--- config.mk ---
export PLATFORM = asap7
export DESIGN_NAME = rs_syndrome_stream_flat
export DESIGN_NICKNAME = d
export VERILOG_FILES = /design/src/rtl/rs_syndrome_stream_if.sv /design/src/rtl/rs_syndrome_stream.sv /design/src/flat_wrapper.sv
export SDC_FILE = /design/constraint.sdc
export NUM_CORES = 1
export LEC_CHECK = 0
export BUFFER_PORTS_ARGS = -buffer_cell BUFx2_ASAP7_75t_R
export CAP_MARGIN = 20
export CORE_UTILIZATION = 60
export CORNER = TC
export DETAILED_ROUTE_END_ITERATION = 8
export GPL_TIMING_DRIVEN = 1
export PLACE_DENSITY = 0.93
export SYNTH_ARGS = -nofsm -noshare
export SYNTH_HDL_FRONTEND = slang
export SYNTH_SLANG_ARGS = --single-unit
--- constraint.sdc ---
# times in ps, capacitances in fF
create_clock -name clk -period 480 [get_ports clk]
set_clock_uncertainty 10 [all_clocks]
set_input_delay 120 -clock clk [delete_from_list [all_inputs] [get_ports clk]]
set_output_delay 120 -clock clk [all_outputs]
set_load 1 [all_outputs]
--- src/rtl/rs_syndrome_stream_if.sv ---
// Stream bundle for rs_syndrome_stream.
// The master drives the symbol stream and synd_rdy.
// The slave (the syndrome unit) drives the result, the status pulses and the debug state.
//
// Handshake semantics:
//   Input side: a symbol is consumed in every cycle with din_val = 1. There is no backpressure.
//   Output side: a result transfers on a rising edge where synd_val & synd_rdy.
//   synd and synd_zero stay stable while synd_val = 1 and no transfer occurs.
interface rs_syndrome_stream_if #(
  parameter int NPAR = 12
);
  logic              din_val;
  logic              din_sop;
  logic              din_eop;
  logic [7:0]        din;
  logic              synd_val;
  logic              synd_rdy;
  logic [8*NPAR-1:0] synd;
  logic              synd_zero;
  logic              frame_err;
  logic              ovf;
  logic [15:0]       synd_err_cnt;
  logic              fsm_state;   // 0 = IDLE, 1 = ACC

  modport master (
    output din_val, din_sop, din_eop, din, synd_rdy,
    input  synd_val, synd, synd_zero, frame_err, ovf, synd_err_cnt, fsm_state
  );

  modport slave (
    input  din_val, din_sop, din_eop, din, synd_rdy,
    output synd_val, synd, synd_zero, frame_err, ovf, synd_err_cnt, fsm_state
  );
endinterface

--- src/rtl/rs_syndrome_stream.sv ---
// Streaming RS syndrome unit over GF(2^8).
// It checks frame framing and evaluates all NPAR syndromes by Horner's rule.
// Results are handed off through a one-deep valid/ready register.
//
// Optional feature: define RS_SYND_ERRCNT_EN to enable a saturating count of
// frames with nonzero syndromes. Without the macro, synd_err_cnt is tied to zero.
module rs_syndrome_stream #(
  parameter int         N    = 132,
  parameter int         NPAR = 12,
  parameter int         FCR  = 0,
  parameter logic [7:0] PRIM = 8'h1D
) (
  input  logic                 clk,
  input  logic                 rst,
  rs_syndrome_stream_if.slave  s
);

  typedef enum logic {IDLE = 1'b0, ACC = 1'b1} state_t;

  // GF(2^8) multiply, modulo x^8 + PRIM.
  // The second operand is always a constant root, so this reduces to an XOR network.
  function automatic logic [7:0] gf_mul(input logic [7:0] a, input logic [7:0] b);
    logic [7:0] p;
    logic [7:0] x;
    p = 8'h00;
    x = a;
    for (int k = 0; k < 8; k++) begin
      if (b[k]) p = p ^ x;
      x = {x[6:0], 1'b0} ^ (x[7] ? PRIM : 8'h00);
    end
    return p;
  endfunction

  // alpha^e, computed at elaboration time. The exponent is reduced mod 255.
  function automatic logic [7:0] alpha_pow(input int e);
    logic [7:0] x;
    x = 8'h01;
    for (int k = 0; k < (e % 255); k++)
      x = {x[6:0], 1'b0} ^ (x[7] ? PRIM : 8'h00);
    return x;
  endfunction

  state_t            state;
  logic [7:0]        cnt;
  logic [8*NPAR-1:0] acc;
  logic [8*NPAR-1:0] acc_next;
  logic [8*NPAR-1:0] din_rep;
  logic              frame_err_q;
  logic              synd_val_q;
  logic [8*NPAR-1:0] synd_q;
  logic              synd_zero_q;
  logic              ovf_q;

  // One Horner step per syndrome lane: acc_i * alpha^(FCR+i) + din.
  for (genvar i = 0; i < NPAR; i++) begin : g_lane
    localparam logic [7:0] ROOT = alpha_pow(FCR + i);
    assign acc_next[8*i +: 8] = gf_mul(acc[8*i +: 8], ROOT) ^ s.din;
    assign din_rep[8*i +: 8]  = s.din;
  end

  logic [8:0] cnt_inc;
  logic       last_sym;
  logic       complete;
  logic       load;

  assign cnt_inc  = {1'b0, cnt} + 9'd1;
  assign last_sym = (cnt_inc == 9'(N));

  // Completion outranks the sop restart when both land on the same symbol.
  assign complete = s.din_val && (state == ACC) && s.din_eop && last_sym;
  assign load     = complete && (!synd_val_q || s.synd_rdy);

  // Framing FSM and syndrome accumulators.
  always_ff @(posedge clk) begin
    if (rst) begin
      state       <= IDLE;
      cnt         <= 8'd0;
      acc         <= '0;
      frame_err_q <= 1'b0;
    end else begin
      frame_err_q <= 1'b0;
      if (s.din_val) begin
        case (state)
          IDLE: begin
            if (s.din_sop) begin
              acc <= din_rep;
              cnt <= 8'd1;
              // A frame of length 1 can never match N (N >= 2).
              if (s.din_eop) begin
                frame_err_q <= 1'b1;
                state       <= IDLE;
              end else begin
                state <= ACC;
              end
            end else begin
              frame_err_q <= 1'b1;
            end
          end
          ACC: begin
            if (complete) begin
              acc   <= acc_next;
              cnt   <= 8'd0;
              state <= IDLE;
            end else if (s.din_sop) begin
              frame_err_q <= 1'b1;
              acc         <= din_rep;
              cnt         <= 8'd1;
              state       <= s.din_eop ? IDLE : ACC;
            end else if (s.din_eop || last_sym) begin
              frame_err_q <= 1'b1;
              cnt         <= 8'd0;
              state       <= IDLE;
            end else begin
              acc <= acc_next;
              cnt <= cnt_inc[7:0];
            end
          end
          default: state <= IDLE;
        endcase
      end
    end
  end

  // One-deep output register. A completed frame that finds it occupied is dropped.
  always_ff @(posedge clk) begin
    if (rst) begin
      synd_val_q  <= 1'b0;
      synd_q      <= '0;
      synd_zero_q <= 1'b0;
      ovf_q       <= 1'b0;
    end else begin
      ovf_q <= complete && !load;
      if (load) begin
        synd_val_q  <= 1'b1;
        synd_q      <= acc_next;
        synd_zero_q <= (acc_next == '0);
      end else if (synd_val_q && s.synd_rdy) begin
        synd_val_q <= 1'b0;
      end
    end
  end

`ifdef RS_SYND_ERRCNT_EN
  logic [15:0] err_cnt_q;

  // Saturating count of loaded results that flag an error.
  always_ff @(posedge clk) begin
    if (rst) begin
      err_cnt_q <= 16'h0000;
    end else if (load && (acc_next != '0) && (err_cnt_q != 16'hFFFF)) begin
      err_cnt_q <= err_cnt_q + 16'd1;
    end
  end

  assign s.synd_err_cnt = err_cnt_q;
`else
  assign s.synd_err_cnt = 16'h0000;
`endif

  assign s.synd_val  = synd_val_q;
  assign s.synd      = synd_q;
  assign s.synd_zero = synd_zero_q;
  assign s.frame_err = frame_err_q;
  assign s.ovf       = ovf_q;
  assign s.fsm_state = state;

endmodule

--- src/flat_wrapper.sv ---
// flat-port wrapper written by rule: the top's interface ports become plain ports
module rs_syndrome_stream_flat 
#(
  parameter int         N    = 132,
  parameter int         NPAR = 12,
  parameter int         FCR  = 0,
  parameter logic [7:0] PRIM = 8'h1D
)
  (clk, rst, s_din_val, s_din_sop, s_din_eop, s_din, s_synd_rdy, s_synd_val, s_synd, s_synd_zero, s_frame_err, s_ovf, s_synd_err_cnt, s_fsm_state);
  rs_syndrome_stream_if #(.NPAR(NPAR)) s_i ();
  input  logic clk;
  input  logic rst;
  input wire logic [$bits(s_i.din_val)-1:0] s_din_val;
  input wire logic [$bits(s_i.din_sop)-1:0] s_din_sop;
  input wire logic [$bits(s_i.din_eop)-1:0] s_din_eop;
  input wire logic [$bits(s_i.din)-1:0] s_din;
  input wire logic [$bits(s_i.synd_rdy)-1:0] s_synd_rdy;
  output wire logic [$bits(s_i.synd_val)-1:0] s_synd_val;
  output wire logic [$bits(s_i.synd)-1:0] s_synd;
  output wire logic [$bits(s_i.synd_zero)-1:0] s_synd_zero;
  output wire logic [$bits(s_i.frame_err)-1:0] s_frame_err;
  output wire logic [$bits(s_i.ovf)-1:0] s_ovf;
  output wire logic [$bits(s_i.synd_err_cnt)-1:0] s_synd_err_cnt;
  output wire logic [$bits(s_i.fsm_state)-1:0] s_fsm_state;
  assign s_i.din_val = s_din_val;
  assign s_i.din_sop = s_din_sop;
  assign s_i.din_eop = s_din_eop;
  assign s_i.din = s_din;
  assign s_i.synd_rdy = s_synd_rdy;
  assign s_synd_val = s_i.synd_val;
  assign s_synd = s_i.synd;
  assign s_synd_zero = s_i.synd_zero;
  assign s_frame_err = s_i.frame_err;
  assign s_ovf = s_i.ovf;
  assign s_synd_err_cnt = s_i.synd_err_cnt;
  assign s_fsm_state = s_i.fsm_state;
  rs_syndrome_stream #(.N(N), .NPAR(NPAR), .FCR(FCR), .PRIM(PRIM)) u_core (.clk(clk), .rst(rst), .s(s_i));
endmodule
== Word level (Yosys, flattened, before mapping) ==
Cells that the tools add are included.

* Word-level logic and storage cells: 177
* Output and inout bits: 117
* Input bits: 14
* Register bits: 205

* Muxes and demuxes: 74
* Bitwise operators: 76
* $add $sub $neg: 1
* Equal/unequal tests: 3
* Reductions and logical operators: 15

{| class="wikitable"
|+ Operators by type and width
! cell !! count
|-
| $xor 8x8->8 || 74
|-
| $mux 96 || 4
|-
| $mux 5 || 50
|-
| $pmux 96 s2 || 1
|-
| $logic_not 96->1 || 1
|-
| $mux 8 || 4
|-
| $pmux 8 s2 || 1
|-
| $mux 1 || 12
|-
| $add 8x1->9 const B || 1
|-
| $eq 9x8->1 const B || 1
|-
| $logic_and 1x1->1 || 6
|-
| $ne 4x4->1 const B || 1
|-
| $pmux 1 s2 || 2
|-
| $reduce_and 3->1 || 1
|-
| $logic_not 1->1 || 2
|-
| $logic_or 1x1->1 || 2
|-
| $ne 2x2->1 const B || 1
|-
| $not 1->1 || 2
|-
| $reduce_and 2->1 || 1
|-
| $reduce_bool 2->1 || 1
|-
| $reduce_or 2->1 || 1
|}

== Logic depth before layout (Yosys ltp) ==
Gate-level depths: netlist of run 1.

* Depth after elaboration: 20
* Gate-level depth with buffers: 10
* Gate-level depth less buffers: 8

== Worst setup path after synthesis of run 1 ==
OpenSTA, ideal clock, no wires.

* Path kind: input port to flip-flop
* From: input port s_din[7]
* To: register u_core.synd_zero_q, in the netlist u_core.s.synd_zero
* Data required time: 449.5 ps
* Arrival time: 421.1 ps
* Path slack: 28.4 ps
* Cell stages on the path: 9
* Buffers on the path: 1
* Setup time: 20.5 ps
* Cell sequence: BUFx6f XNOR2x1 XNOR2x1 OR4x1 OR5x1 OR5x1 OR5x1 OR5x1 NAND2x1

* Cells in the longest elaborated chain, start to end: 2
* Elaborated cells on any way between the ends: 13
* Those cells by class: bitwise (12); reduce/logical (1)

{| class="wikitable"
|+ RTL lines
! what !! line !! text
|-
| start, declared || flat_wrapper.sv:16 || <nowiki>input wire logic [$bits(s_i.din)-1:0] s_din;</nowiki>
|-
| $xor 8x8->8 || rs_syndrome_stream.sv:57 || <nowiki>assign acc_next[8*i +: 8] = gf_mul(acc[8*i +: 8], ROOT) ^ s.din;</nowiki>
|-
| $logic_not 96->1 * || rs_syndrome_stream.sv:136 || <nowiki>synd_zero_q <= (acc_next == '0);</nowiki>
|-
| end signal, assigned || rs_syndrome_stream.sv:136 ||
|-
| end, declared || rs_syndrome_stream.sv:51 || <nowiki>logic synd_zero_q;</nowiki>
|}

Every way passes the cells marked *; elsewhere a longest branch is shown, timed or not.
A chain may end at the register's enable or synchronous reset.

== Worst setup path in the final report of run 1 ==
* From: register u_core.cnt[3]
* To: register u_core.acc[52]

* Cells in the longest elaborated chain, start to end: 5
* Elaborated cells on any way between the ends: 8
* Those cells by class: add/sub (1); eq/ne (2); mux (2); reduce/logical (3)

{| class="wikitable"
|+ RTL lines
! what !! line !! text
|-
| start, declared || rs_syndrome_stream.sv:44 || <nowiki>logic [7:0] cnt;</nowiki>
|-
| start signal, assigned || rs_syndrome_stream.sv:115 || <nowiki>cnt <= cnt_inc[7:0];</nowiki>
|-
| $add 8x1->9 * || rs_syndrome_stream.sv:66 || <nowiki>assign cnt_inc = {1'b0, cnt} + 9'd1;</nowiki>
|-
| $eq 9x8->1 * || rs_syndrome_stream.sv:67 || <nowiki>assign last_sym = (cnt_inc == 9'(N));</nowiki>
|-
| $logic_or 1x1->1 or $logic_and 1x1->1 (tied branches) || rs_syndrome_stream.sv:109, rs_syndrome_stream.sv:70 ||
|-
| $ne 4x4->1 (no line) or $mux 96 (tied branches) || n/a ||
|-
| $reduce_and 3->1 (no line) or $pmux 96 s2 (tied branches) || n/a ||
|-
| end signal, assigned || rs_syndrome_stream.sv:86 || <nowiki>acc <= din_rep;</nowiki>
|-
| end signal, assigned || rs_syndrome_stream.sv:106 || <nowiki>acc <= din_rep;</nowiki>
|-
| end signal, assigned || rs_syndrome_stream.sv:114 || <nowiki>acc <= acc_next;</nowiki>
|-
| end, declared || rs_syndrome_stream.sv:45 || <nowiki>logic [8*NPAR-1:0] acc;</nowiki>
|}

Marked as above.

==> results of run 1 <==
[state kept, by name, summed over array words and instances, names as in the netlist]
| signal | flops |
|---|---|
| u_core.acc | 96 |
| u_core.s.synd | 96 |
| u_core.cnt | 8 |
| u_core.s.frame_err | 1 |
| u_core.s.fsm_state | 1 |
| u_core.s.ovf | 1 |
| u_core.s.synd_val | 1 |
| u_core.s.synd_zero | 1 |
[placed cells by master, fill, tap and decap left out]
cell / instances
OAI21x1: 5
XOR2x2: 26
NAND2x1: 103
BUFx4: 3
XNOR2x1: 21
AOI211x1: 7
DFFHQNx1: 205
AO21x1: 175
OR2x2: 5
OR3x1: 7
BUFx8: 22
OA21x2: 28
AND4x1: 4
XNOR2x2: 205
AOI22x1: 1
INVx1: 118
OR5x1: 11
OA211x2: 181
NAND3x1: 2
NOR2x1: 37
AND5x1: 2
INVx3: 3
BUFx3: 31
BUFx4f: 7
TIELOx1: 16
AND3x1: 8
AO32x1: 1
BUFx2: 117
BUFx6f: 7
BUFx24: 1
AND2x2: 25
OR4x1: 16
BUFx10: 6
[power by group]
part           switching, W  internal (W)
clock              0.000185      0.000234
combinational      0.000164      0.000198
sequential        0.0000274      0.000529
total              0.000377      0.000961
[layout make-up]
type	instances	area [um^2]
Clock buffer	39	6.01
Clock inverter	2	0.146
Fill cell	1282	101
Inverter	119	5.23
Multi-Input combinational cell	870	102
Sequential cell	205	59.8
Tap cell	126	3.67
Tie cell	16	0.700
Timing Repair Buffer	155	12.9
[worst paths after layout]
| kind | startpoint | endpoint | slack [ps] | cells past startpoint |
|---|---|---|---|---|
| worst max-delay path | u_core.cnt[3]$_SDFFE_PP0P_ | u_core.acc[52]$_SDFFE_PP0P_ | 56 | 7 |
| worst max register to register | u_core.cnt[3]$_SDFFE_PP0P_ | u_core.acc[52]$_SDFFE_PP0P_ | 56 | 7 |
| worst min register to register | u_core.s.synd[47]$_SDFFE_PP0P_ | u_core.s.synd[47]$_SDFFE_PP0P_ | 49 | 1 |
| worst min-delay path | u_core.s.synd[47]$_SDFFE_PP0P_ | u_core.s.synd[47]$_SDFFE_PP0P_ | 49 | 1 |
[metal layers]
layer  vias to the layer above  wire (um)  GRT usage, %  share of wire, %
M1                        4508          -             -                 -
M2                        6796       1310          29.1                33
M3                        1020       1960          26.2                50
M4                         132        546          3.15                14
M5                           0        142          2.97               3.6
M6                           0          0             0                 0
M7                           -          0             0                 0
[stage by stage]
step	setup WS, ps	util [%]
2_1_floorplan	28.4	-
3_3_place_gp	4.46	63.3
3_5_place_dp	-1.52	63.3
4_1_cts	62.9	65.4
5_1_grt	53.3	65.4
6_report	55.9	65.4
[cells by family after synthesis]
family                 synth area share [%]
AO/OA/AOI/OAI                          23.4
AND/OR/NAND/NOR                        11.3
buffers and inverters                  8.49
other                                0.0247
XOR/XNOR                               23.0
flip-flops                             33.8
==> summary.md, run 1 <==
| Metric | Value |
|---|---|
| Outcome | finished with violations |
| Violated checks | max-slew violations |
| Crit path cell chain | AND4x1 -> AND4x1 -> XNOR2x2 -> AO21x1 -> NAND2x1 -> BUFx10 -> OA211x2 |
| MaxCap Viol Count | 0 |
| Synth cell count leaders | 205 x DFFHQNx1, 205 x XNOR2x2, 181 x OA211x2, 175 x AO21x1, 123 x BUFx2 |
| Residual DRC | 0 |
| Worst vdd ir | 0.00262 V |
| H-tree depth | 1 |
| Clk sink count | 205 |
| Dpl cells | roughly 1500 |
| Syn avg cell area | 0.134 um^2 |
| Bufs on Longest Clock Path | 3 |
| HPWL Detailed | about 2.7 mm |
| Clock latency on the worst-skew pair | approximately 100 ps |
| Ys async rst share | 0% |
| Tmin final | 424 ps |
| Post-CTS setup buffer count | 0 |
| RSZ-0062 raised after global routing | no |
| Per-cell routed wire length | 2.58 um |
| Synth top area share | about 34% |
| Most frequent CP cell | AND4x1 |
| Cell family with most CP delay | simple AND/OR/NAND/NOR gates |
| FF+latch count, synth | 205 |
| Die height | 19.2 um |
| # hold bufs at CTS | 0 |
| Ports | between 100 and 150 |
| Gr usage total | 12.7% |
| Crit path kind | reg -> reg |
| ANT cells | 0 |
| Area after DPL | 184 um^2 |
| Total power | 0.00134 W |
| Cell taking the most area after synthesis | DFFHQNx1 |
| ANT nets after route | 0 |
| Worst Tran Pin Value | between 300 and 400 ps |
| Drt first pass iters | 4 |
| Sequential element share of the synthesized area | 33.8% |
| Total grt overflow | 0 |
| Pleak | 173 nW |
| Share of cells above drive strength 1 | 47.4% |
| Required time worst endpoint | roughly 550 ps |
| Hold WS | 48.6 ps |
| Final nets | 1406 |
| Setup_tns | 0 ps |
| Cell area after layout | 191 um^2 |
| Gpl congestion | 0.607 |
| CP max stage cell | DFFHQNx1 |
| Largest net degree at the start of global routing | about 190 |
| CP Max Fanout | 97 |
| Initial Utilization | 60.8% |
| CTS resizes | 0 |
| Final setup fails | 0 |
| Power Density | approximately 7000 nW/um^2 |
| Clk root buf | BUFx4 |
| Port Buffers | 114 |
| CTS tree | done |
| Netlist Area Pre-Place | 177 um^2 |
| TritonCTS Buffers | 25 |
| Tcrit/Tclk final | between 80 and 90% |
| Synthesis-to-finish area growth | 7.68% |
| Synth cell types | 28 |
| Worst hold path type | reg -> reg |
| Slew headroom | -3.74% |
| Worst setup SP type | flip-flop |
| Vias post-DR | approximately 12000 |
| Via density per instance | 8.13 |
| First-pass GRT wire length | ~6.0 mm |
| Fin cells | 1532 |
| Final WL | 3.95 mm |
| Number of global-route vias before repair | 11052 |
| Slowest stage delay, CP | between 60 and 70 ps |
| Area of the core | ~290 um^2 |
| Synth warn | 1 |
| Ys flop type | DFFHQNx1 |
| CTS clk-pin slew, worst paths | 17 ps |
| Final Max Slew Viols | 38 |
| Die area | 368 um^2 |
| FMAX | ~2400 MHz |
| Worst Path Buf+Inv | 1 |
| Die extent in x | 19.2 um |
| Crit end category | flip-flop |
| Cell count after synthesis | 1325 |
| # rows | between 60 and 70 |
| Synth area leaders | DFFHQNx1 34%, XNOR2x2 19%, OA211x2 12% |
| 1st-iter DRT viols | 296 |
| Final Hold Viols | 0 |
| Critical Path AT | 496 ps |
No activity file was read; power rests on OpenSTA's default activity.
==> run 2: changes to the inputs <==
Settings changed: CELL_PAD_IN_SITES_DETAIL_PLACEMENT set to 0, CELL_PAD_IN_SITES_GLOBAL_PLACEMENT set to 1, CORE_UTILIZATION 60 to 48.
==> run 2 against run 1 <==
Effect of this change: the flow finishes with violations (max-slew violations, negative setup slack); design area up 0.80%; via count is 0.75% lower; cell count up 1.4%; sequential power is essentially flat; combinational power rose by 2%; wire length increased by 4.4%; clock power is 6.0% higher; setup slack got worse by 140 ps; first-iteration DRC count down 6.1%; total power is 2.6% higher; core utilization is 12 points lower; maximum frequency is 25% lower; critical path type unchanged; largest cell class unchanged; largest power group unchanged.
==> summary.md, run 2 (synthesis results as in run 1) <==
| Metric | Value |
|---|---|
| Gpl congestion | 0.616 (was 0.607) |
| Final nets | 1411 (was 1406) |
| Most frequent cells in the layout | 205 x XNOR2x2, 205 x DFFHQNx1, 181 x OA211x2, 175 x AO21x1, 120 x BUFx2 (was 205 x XNOR2x2, 205 x DFFHQNx1, 181 x OA211x2, 175 x AO21x1, 118 x INVx1) |
| Die area | 449 um^2 (was 368 um^2) |
| TritonCTS Buffers | 26 (was 25) |
| Hold WS | 48.0 ps (was 48.6 ps) |
| Combinational share of power | 27.0% (about the same) |
| CTS resizes | 0 (unchanged) |
| 1st-iter DRT viols | 278 (was 296) |
| FMAX | 1760 MHz (was 2360 MHz) |
| ANT nets after route | 0 (unchanged) |
| Per-cell routed wire length | 2.65 um (was 2.58 um) |
| Die height | 21.2 um (was 19.2 um) |
| Worst setup SP type | flip-flop (unchanged) |
| Ports | 131 (unchanged) |
| ANT cells | 0 (unchanged) |
| Part of the power in registers | 40.6% (was 41.6%) |
| Pint | 0.000993 W (was 0.000961 W) |
| First-pass GRT wire length | 6.08 mm (was 5.98 mm) |
| Drt first pass iters | 4 (unchanged) |
| H-tree depth | 1 (unchanged) |
| Clk sink count | 205 (unchanged) |
| Post-CTS setup buffer count | 0 (unchanged) |
| # hold bufs at CTS | 0 (unchanged) |
| CTS clk-pin slew, worst paths | 15 ps (was 17 ps) |
| RSZ-0062 raised after global routing | no (unchanged) |
| Final WL | 4.12 mm (was 3.95 mm) |
| Power Density | 7150 nW/um^2 (was 7020 nW/um^2) |
| Via density per instance | 7.95 (was 8.13) |
| Util after Layout | 53.0% (was 65.4%) |
| Synthesis-to-finish area growth | 8.54% (was 7.68%) |
| Final setup fails | 62 (was 0) |
| Total grt overflow | 0 (unchanged) |
| Largest net degree at the start of global routing | 192 (unchanged) |
| Number of global-route vias before repair | 10607 (was 11052) |
| Worst Tran Pin Value | 572 ps (was 332 ps) |
| Required time worst endpoint | 552 ps (about the same) |
| PnR worst setup slack | -87.7 ps (was 55.9 ps) |
| Switching pwr | 0.000379 W (was 0.000377 W) |
| Clk pwr share | 32.4% (was 31.4%) |
| Tcrit/Tclk final | 118% (was 88.4%) |
| Crit path kind | reg -> reg (unchanged) |
| MaxCap Viol Count | 0 (unchanged) |
| Final Max Slew Viols | 129 (was 38) |
| Total power | 0.00137 W (was 0.00134 W) |
| Residual DRC | 0 (unchanged) |
| Pleak | 174 nW (was 173 nW) |
| Vias post-DR | 12362 (was 12456) |
| Clk root buf | BUFx4 (unchanged) |
| Critical Path AT | 640 ps (was 496 ps) |
| Bufs on Longest Clock Path | 3 (unchanged) |
| # rows | 70 (was 63) |
| Initial Utilization | 48.8% (was 60.8%) |
| Gr usage total | 10.6% (was 12.7%) |
| CP Max Fanout | 171 (was 97) |
| Share of cells above drive strength 1 | 47.7% (was 47.4%) |
| CTS tree | done (unchanged) |
| Violated checks | max-slew violations, negative setup slack (was max-slew violations) |
| Switching part of the total | 27.6% (was 28.1%) |
| Clock latency on the worst-skew pair | 101 ps (was 99 ps) |
| HPWL Detailed | 2.83 mm (was 2.71 mm) |
| Port Buffers | 114 (unchanged) |
| Worst vdd ir | 0.00258 V (was 0.00262 V) |
| Final Hold Viols | 0 (unchanged) |
| Tmin final | 568 ps (was 424 ps) |
| Die extent in x | 21.2 um (was 19.2 um) |
| Slew headroom | -78.7% (was -3.74%) |
| Area of the core | 362 um^2 (was 291 um^2) |
| Crit end category | flip-flop (unchanged) |
| Worst hold path type | in -> reg (was reg -> reg) |
| Outcome | finished with violations (unchanged) |
run 2: changes by cell type in the layout (fill, tap and decap cells not counted), sizes merged:
cell and change:
BUF +9, INV -1
run 2: worst max-delay path, cell delays in order (launching register included):
cell and delay (ps):
DFFHQNx1 65, AND4x1 39, AND4x1 46, XNOR2x2 31, AO21x1 22, NAND2x1 16
BUFx24 35, NAND2x1 67, OA211x2 38
run 2: worst paths after layout:
kind / from / endpoint / slack [ps] / cells after the start
worst max-delay path: u_core.cnt[3]$_SDFFE_PP0P_ / u_core.acc[15]$_SDFFE_PP0P_ / -88 / 8
worst min-delay path: s_synd_rdy / u_core.s.ovf$_SDFF_PP0_ / 48 / 3
worst max register to register: u_core.cnt[3]$_SDFFE_PP0P_ / u_core.acc[15]$_SDFFE_PP0P_ / -88 / 8
worst min register to register: u_core.s.synd[47]$_SDFFE_PP0P_ / u_core.s.synd[47]$_SDFFE_PP0P_ / 52 / 1
run 2: power groups by stage:
| stage | Clock [W] | Combinational, W | Sequential, W |
|---|---|---|---|
| 4_1_cts | 0.000447 | 0.000362 | 0.000557 |
| 5_1_grt | 0.000463 | 0.000377 | 0.000558 |
| 2_1_floorplan | 0 | 0.000310 | 0.000566 |
| 3_5_place_dp | 0 | 0.000361 | 0.000573 |
| 6_report | 0.000445 | 0.000370 | 0.000557 |
| 3_3_place_gp | 0 | 0.000358 | 0.000573 |
run 2: layer usage:
layer / vias up / track usage [%] / routed length [um]
M2: 6876 / 25.8 / 1570
M6: 0 / 0 / 0
M5: 0 / 2.17 / 118
M7: - / 0 / 0
M3: 846 / 21.4 / 2010
M1: 4524 / - / -
M4: 116 / 2.20 / 424
run 2: metrics by stage:
step	setup TNS, ps	instances	setup slack, ps	instance area, um^2
after floorplan	0	1340	28.4	178
after global placement	0	1509	4.21	185
after detailed placement	0	1509	2.01	185
after CTS	0	1554	65.2	192
after global routing	0	1554	26.9	192
final	-4357	1554	-87.7	192
run 2: area by class of cell:
type                            count  area, um^2
Fill cell                        1771         170
Multi-Input combinational cell    870         102
Sequential cell                   205        59.8
Timing Repair Buffer              159        13.4
Clock buffer                       44        6.66
Inverter                          119        5.23
Tap cell                          140        4.08
Tie cell                           16       0.700
Clock inverter                      1      0.0729
==> run 3: changes to the inputs <==
Settings changed: SETUP_SLACK_MARGIN set to 40.0.
==> run 3 against run 2 <==
Effect of this change: the run now ends clean; largest cell class unchanged; via count is 0.17% lower; maximum frequency rose by 27%; die area did not move; total power is 0.52% lower; highest routed layer is now M7; critical path depth decreased by 1; worst hold slack gained 1.1 ps; wire length grew 1.1%.
==> summary.md, run 3 (synthesis results as in run 1) <==
| Metric | Value |
|---|---|
| CTS clk-pin slew, worst paths | 15 ps (about the same) |
| Final WL | 4.17 mm (was 4.12 mm) |
| Most frequent cells in the layout | 205 x XNOR2x2, 205 x DFFHQNx1, 181 x OA211x2, 175 x AO21x1, 118 x INVx1 (was 205 x XNOR2x2, 205 x DFFHQNx1, 181 x OA211x2, 175 x AO21x1, 120 x BUFx2) |
| # hold bufs at CTS | 0 (unchanged) |
| HPWL Detailed | 2.92 mm (was 2.83 mm) |
| Final Max Slew Viols | 0 (was 129) |
| Setup_tns | 0 ps (was -4357 ps) |
| Bufs on Longest Clock Path | 3 (unchanged) |
| Worst Tran Pin Value | 255 ps (was 572 ps) |
| # rows | 70 (unchanged) |
| Tcrit/Tclk final | 93.2% (was 118%) |
| Residual DRC | 0 (unchanged) |
| Pint | 0.000981 W (was 0.000993 W) |
| Area of the core | 362 um^2 (unchanged) |
| Gr usage total | 10.8% (was 10.6%) |
| Vias post-DR | 12341 (was 12362) |
| RSZ-0062 raised after global routing | no (unchanged) |
| Util after Layout | 52.9% (was 53.0%) |
| Largest net degree at the start of global routing | 96 (was 192) |
| CP max stage cell | DFFHQNx1 (was NAND2x1) |
| Tmin final | 447 ps (was 568 ps) |
| Outcome | finished clean (was finished with violations) |
| Switching pwr | 0.000384 W (was 0.000379 W) |
| MaxCap Viol Count | 0 (unchanged) |
| Number of global-route vias before repair | 10889 (was 10607) |
| Final nets | 1416 (was 1411) |
| Clk root buf | BUFx4 (unchanged) |
| Fin cells | 1557 (was 1554) |
| Die extent in x | 21.2 um (unchanged) |
| Hold WS | 49.1 ps (was 48.0 ps) |
| FMAX | 2240 MHz (was 1760 MHz) |
| Part of the power in registers | 40.7% (was 40.6%) |
| Gpl congestion | 0.583 (was 0.616) |
| Slew headroom | 20.2% (was -78.7%) |
| Routed length on M2 | 1.56 mm (was 1.57 mm) |
| CP Max Fanout | 95 (was 171) |
| Final Hold Viols | 0 (unchanged) |
| Dpl cells | 1514 (was 1509) |
| Clk sink count | 205 (unchanged) |
| Post-CTS setup buffer count | 0 (unchanged) |
| Critical Path AT | 520 ps (was 640 ps) |
| Pleak | 174 nW (about the same) |
| Power Density | 7120 nW/um^2 (was 7150 nW/um^2) |
| Crit path cell chain | AND4x1 -> AND4x1 -> XNOR2x2 -> AO21x1 -> NAND2x1 -> BUFx10 -> OA211x2 (was AND4x1 -> AND4x1 -> XNOR2x2 -> AO21x1 -> NAND2x1 -> BUFx24 -> NAND2x1 -> OA211x2) |
| Combinational share of power | 27.2% (was 27.0%) |
| WL M3 | 1.96 mm (was 2.01 mm) |
| Clock latency on the worst-skew pair | 100 ps (was 101 ps) |
| Worst hold path type | in -> reg (unchanged) |
| TritonCTS Buffers | 26 (unchanged) |
| Share of cells above drive strength 1 | 47.8% (was 47.7%) |
| CTS tree | done (unchanged) |
| Total grt overflow | 0 (unchanged) |
| ANT nets after route | 0 (unchanged) |
| First-pass GRT wire length | 6.23 mm (was 6.08 mm) |
| Ports | 131 (unchanged) |
| Crit end category | flip-flop (unchanged) |
| Crit path kind | reg -> reg (unchanged) |
| Initial Utilization | 48.8% (unchanged) |
| Switching part of the total | 28.1% (was 27.6%) |
| Worst setup SP type | flip-flop (unchanged) |
| Die height | 21.2 um (unchanged) |
| H-tree depth | 1 (unchanged) |
| Final setup fails | 0 (was 62) |
| Via density per instance | 7.93 (was 7.95) |
| Per-cell routed wire length | 2.68 um (was 2.65 um) |
| Most frequent CP cell | AND4x1 |
| Clk pwr share | 32.1% (was 32.4%) |
| Total power | 0.00137 W (about the same) |
| Slowest stage delay, CP | 65 ps (was 67 ps) |
| Synthesis-to-finish area growth | 8.40% (was 8.54%) |
| ANT cells | 0 (unchanged) |
| Required time worst endpoint | 552 ps (about the same) |
| 1st-iter DRT viols | 414 (was 278) |
| Port Buffers | 114 (unchanged) |
| Die area | 449 um^2 (unchanged) |
| Drt first pass iters | 4 (unchanged) |
| CTS resizes | 0 (unchanged) |
| Worst vdd ir | 0.00268 V (was 0.00258 V) |
| Wire length on M4 | 523 um (was 424 um) |
## run 3: cell types whose count changed in the layout (fill, tap and decap cells not counted), sizes merged
cell | previous run | this run
BUF | 203 | 206
## run 3: area by class of cell
| cell class | count | area (um^2) |
|---|---|---|
| Tie cell | 16 | 0.700 |
| Inverter | 119 | 5.23 |
| Timing Repair Buffer | 164 | 13.4 |
| Fill cell | 1830 | 170 |
| Clock inverter | 1 | 0.102 |
| Clock buffer | 42 | 6.43 |
| Tap cell | 140 | 4.08 |
| Sequential cell | 205 | 59.8 |
| Multi-Input combinational cell | 870 | 102 |
## run 3: power groups by stage
stage	logic, W	clock network, W	registers, W
6_report	0.000371	0.000438	0.000556
5_1_grt	0.000381	0.000456	0.000557
4_1_cts	0.000366	0.000438	0.000556
3_5_place_dp	0.000365	0	0.000572
3_3_place_gp	0.000363	0	0.000572
2_1_floorplan	0.000311	0	0.000566
## run 3: per-stage QoR
step	setup slack (ps)	area, um^2
floorplan	41.2	178
global placement	4.48	185
detailed placement	5.41	185
CTS	70.4	192
global route	41.8	192
finish	32.6	192
## run 3: path summary, 6_finish.rpt
| check | from | end | slack, ps | depth (start not counted) |
|---|---|---|---|---|
| worst min-delay path | s_synd_rdy | u_core.s.ovf$_SDFF_PP0_ | 49 | 3 |
| worst max-delay path | u_core.cnt[4]$_SDFFE_PP0P_ | u_core.acc[77]$_SDFFE_PP0P_ | 33 | 7 |
| worst max register to register | u_core.cnt[4]$_SDFFE_PP0P_ | u_core.acc[77]$_SDFFE_PP0P_ | 33 | 7 |
| worst min register to register | u_core.s.synd[47]$_SDFFE_PP0P_ | u_core.s.synd[47]$_SDFFE_PP0P_ | 51 | 1 |
## run 3: routing by layer
layer / vias to the layer above / share of wire, % / global-route usage (%)
M1: 4525 / - / -
M2: 6758 / 37 / 26.3
M3: 919 / 47 / 21.2
M4: 133 / 13 / 3.05
M5: 4 / 2.9 / 2.09
M6: 2 / 0 / 0
M7: - / 0.22 / 0.212
## run 3: worst max-delay path, delay by kind of cell (launching register included)
kind	cells	cell delay, ps
AND/OR/NAND/NOR	3	120
AO/OA/AOI/OAI	2	83
flip-flops	1	65
XOR/XNOR	1	45
buffers and inverters	1	37
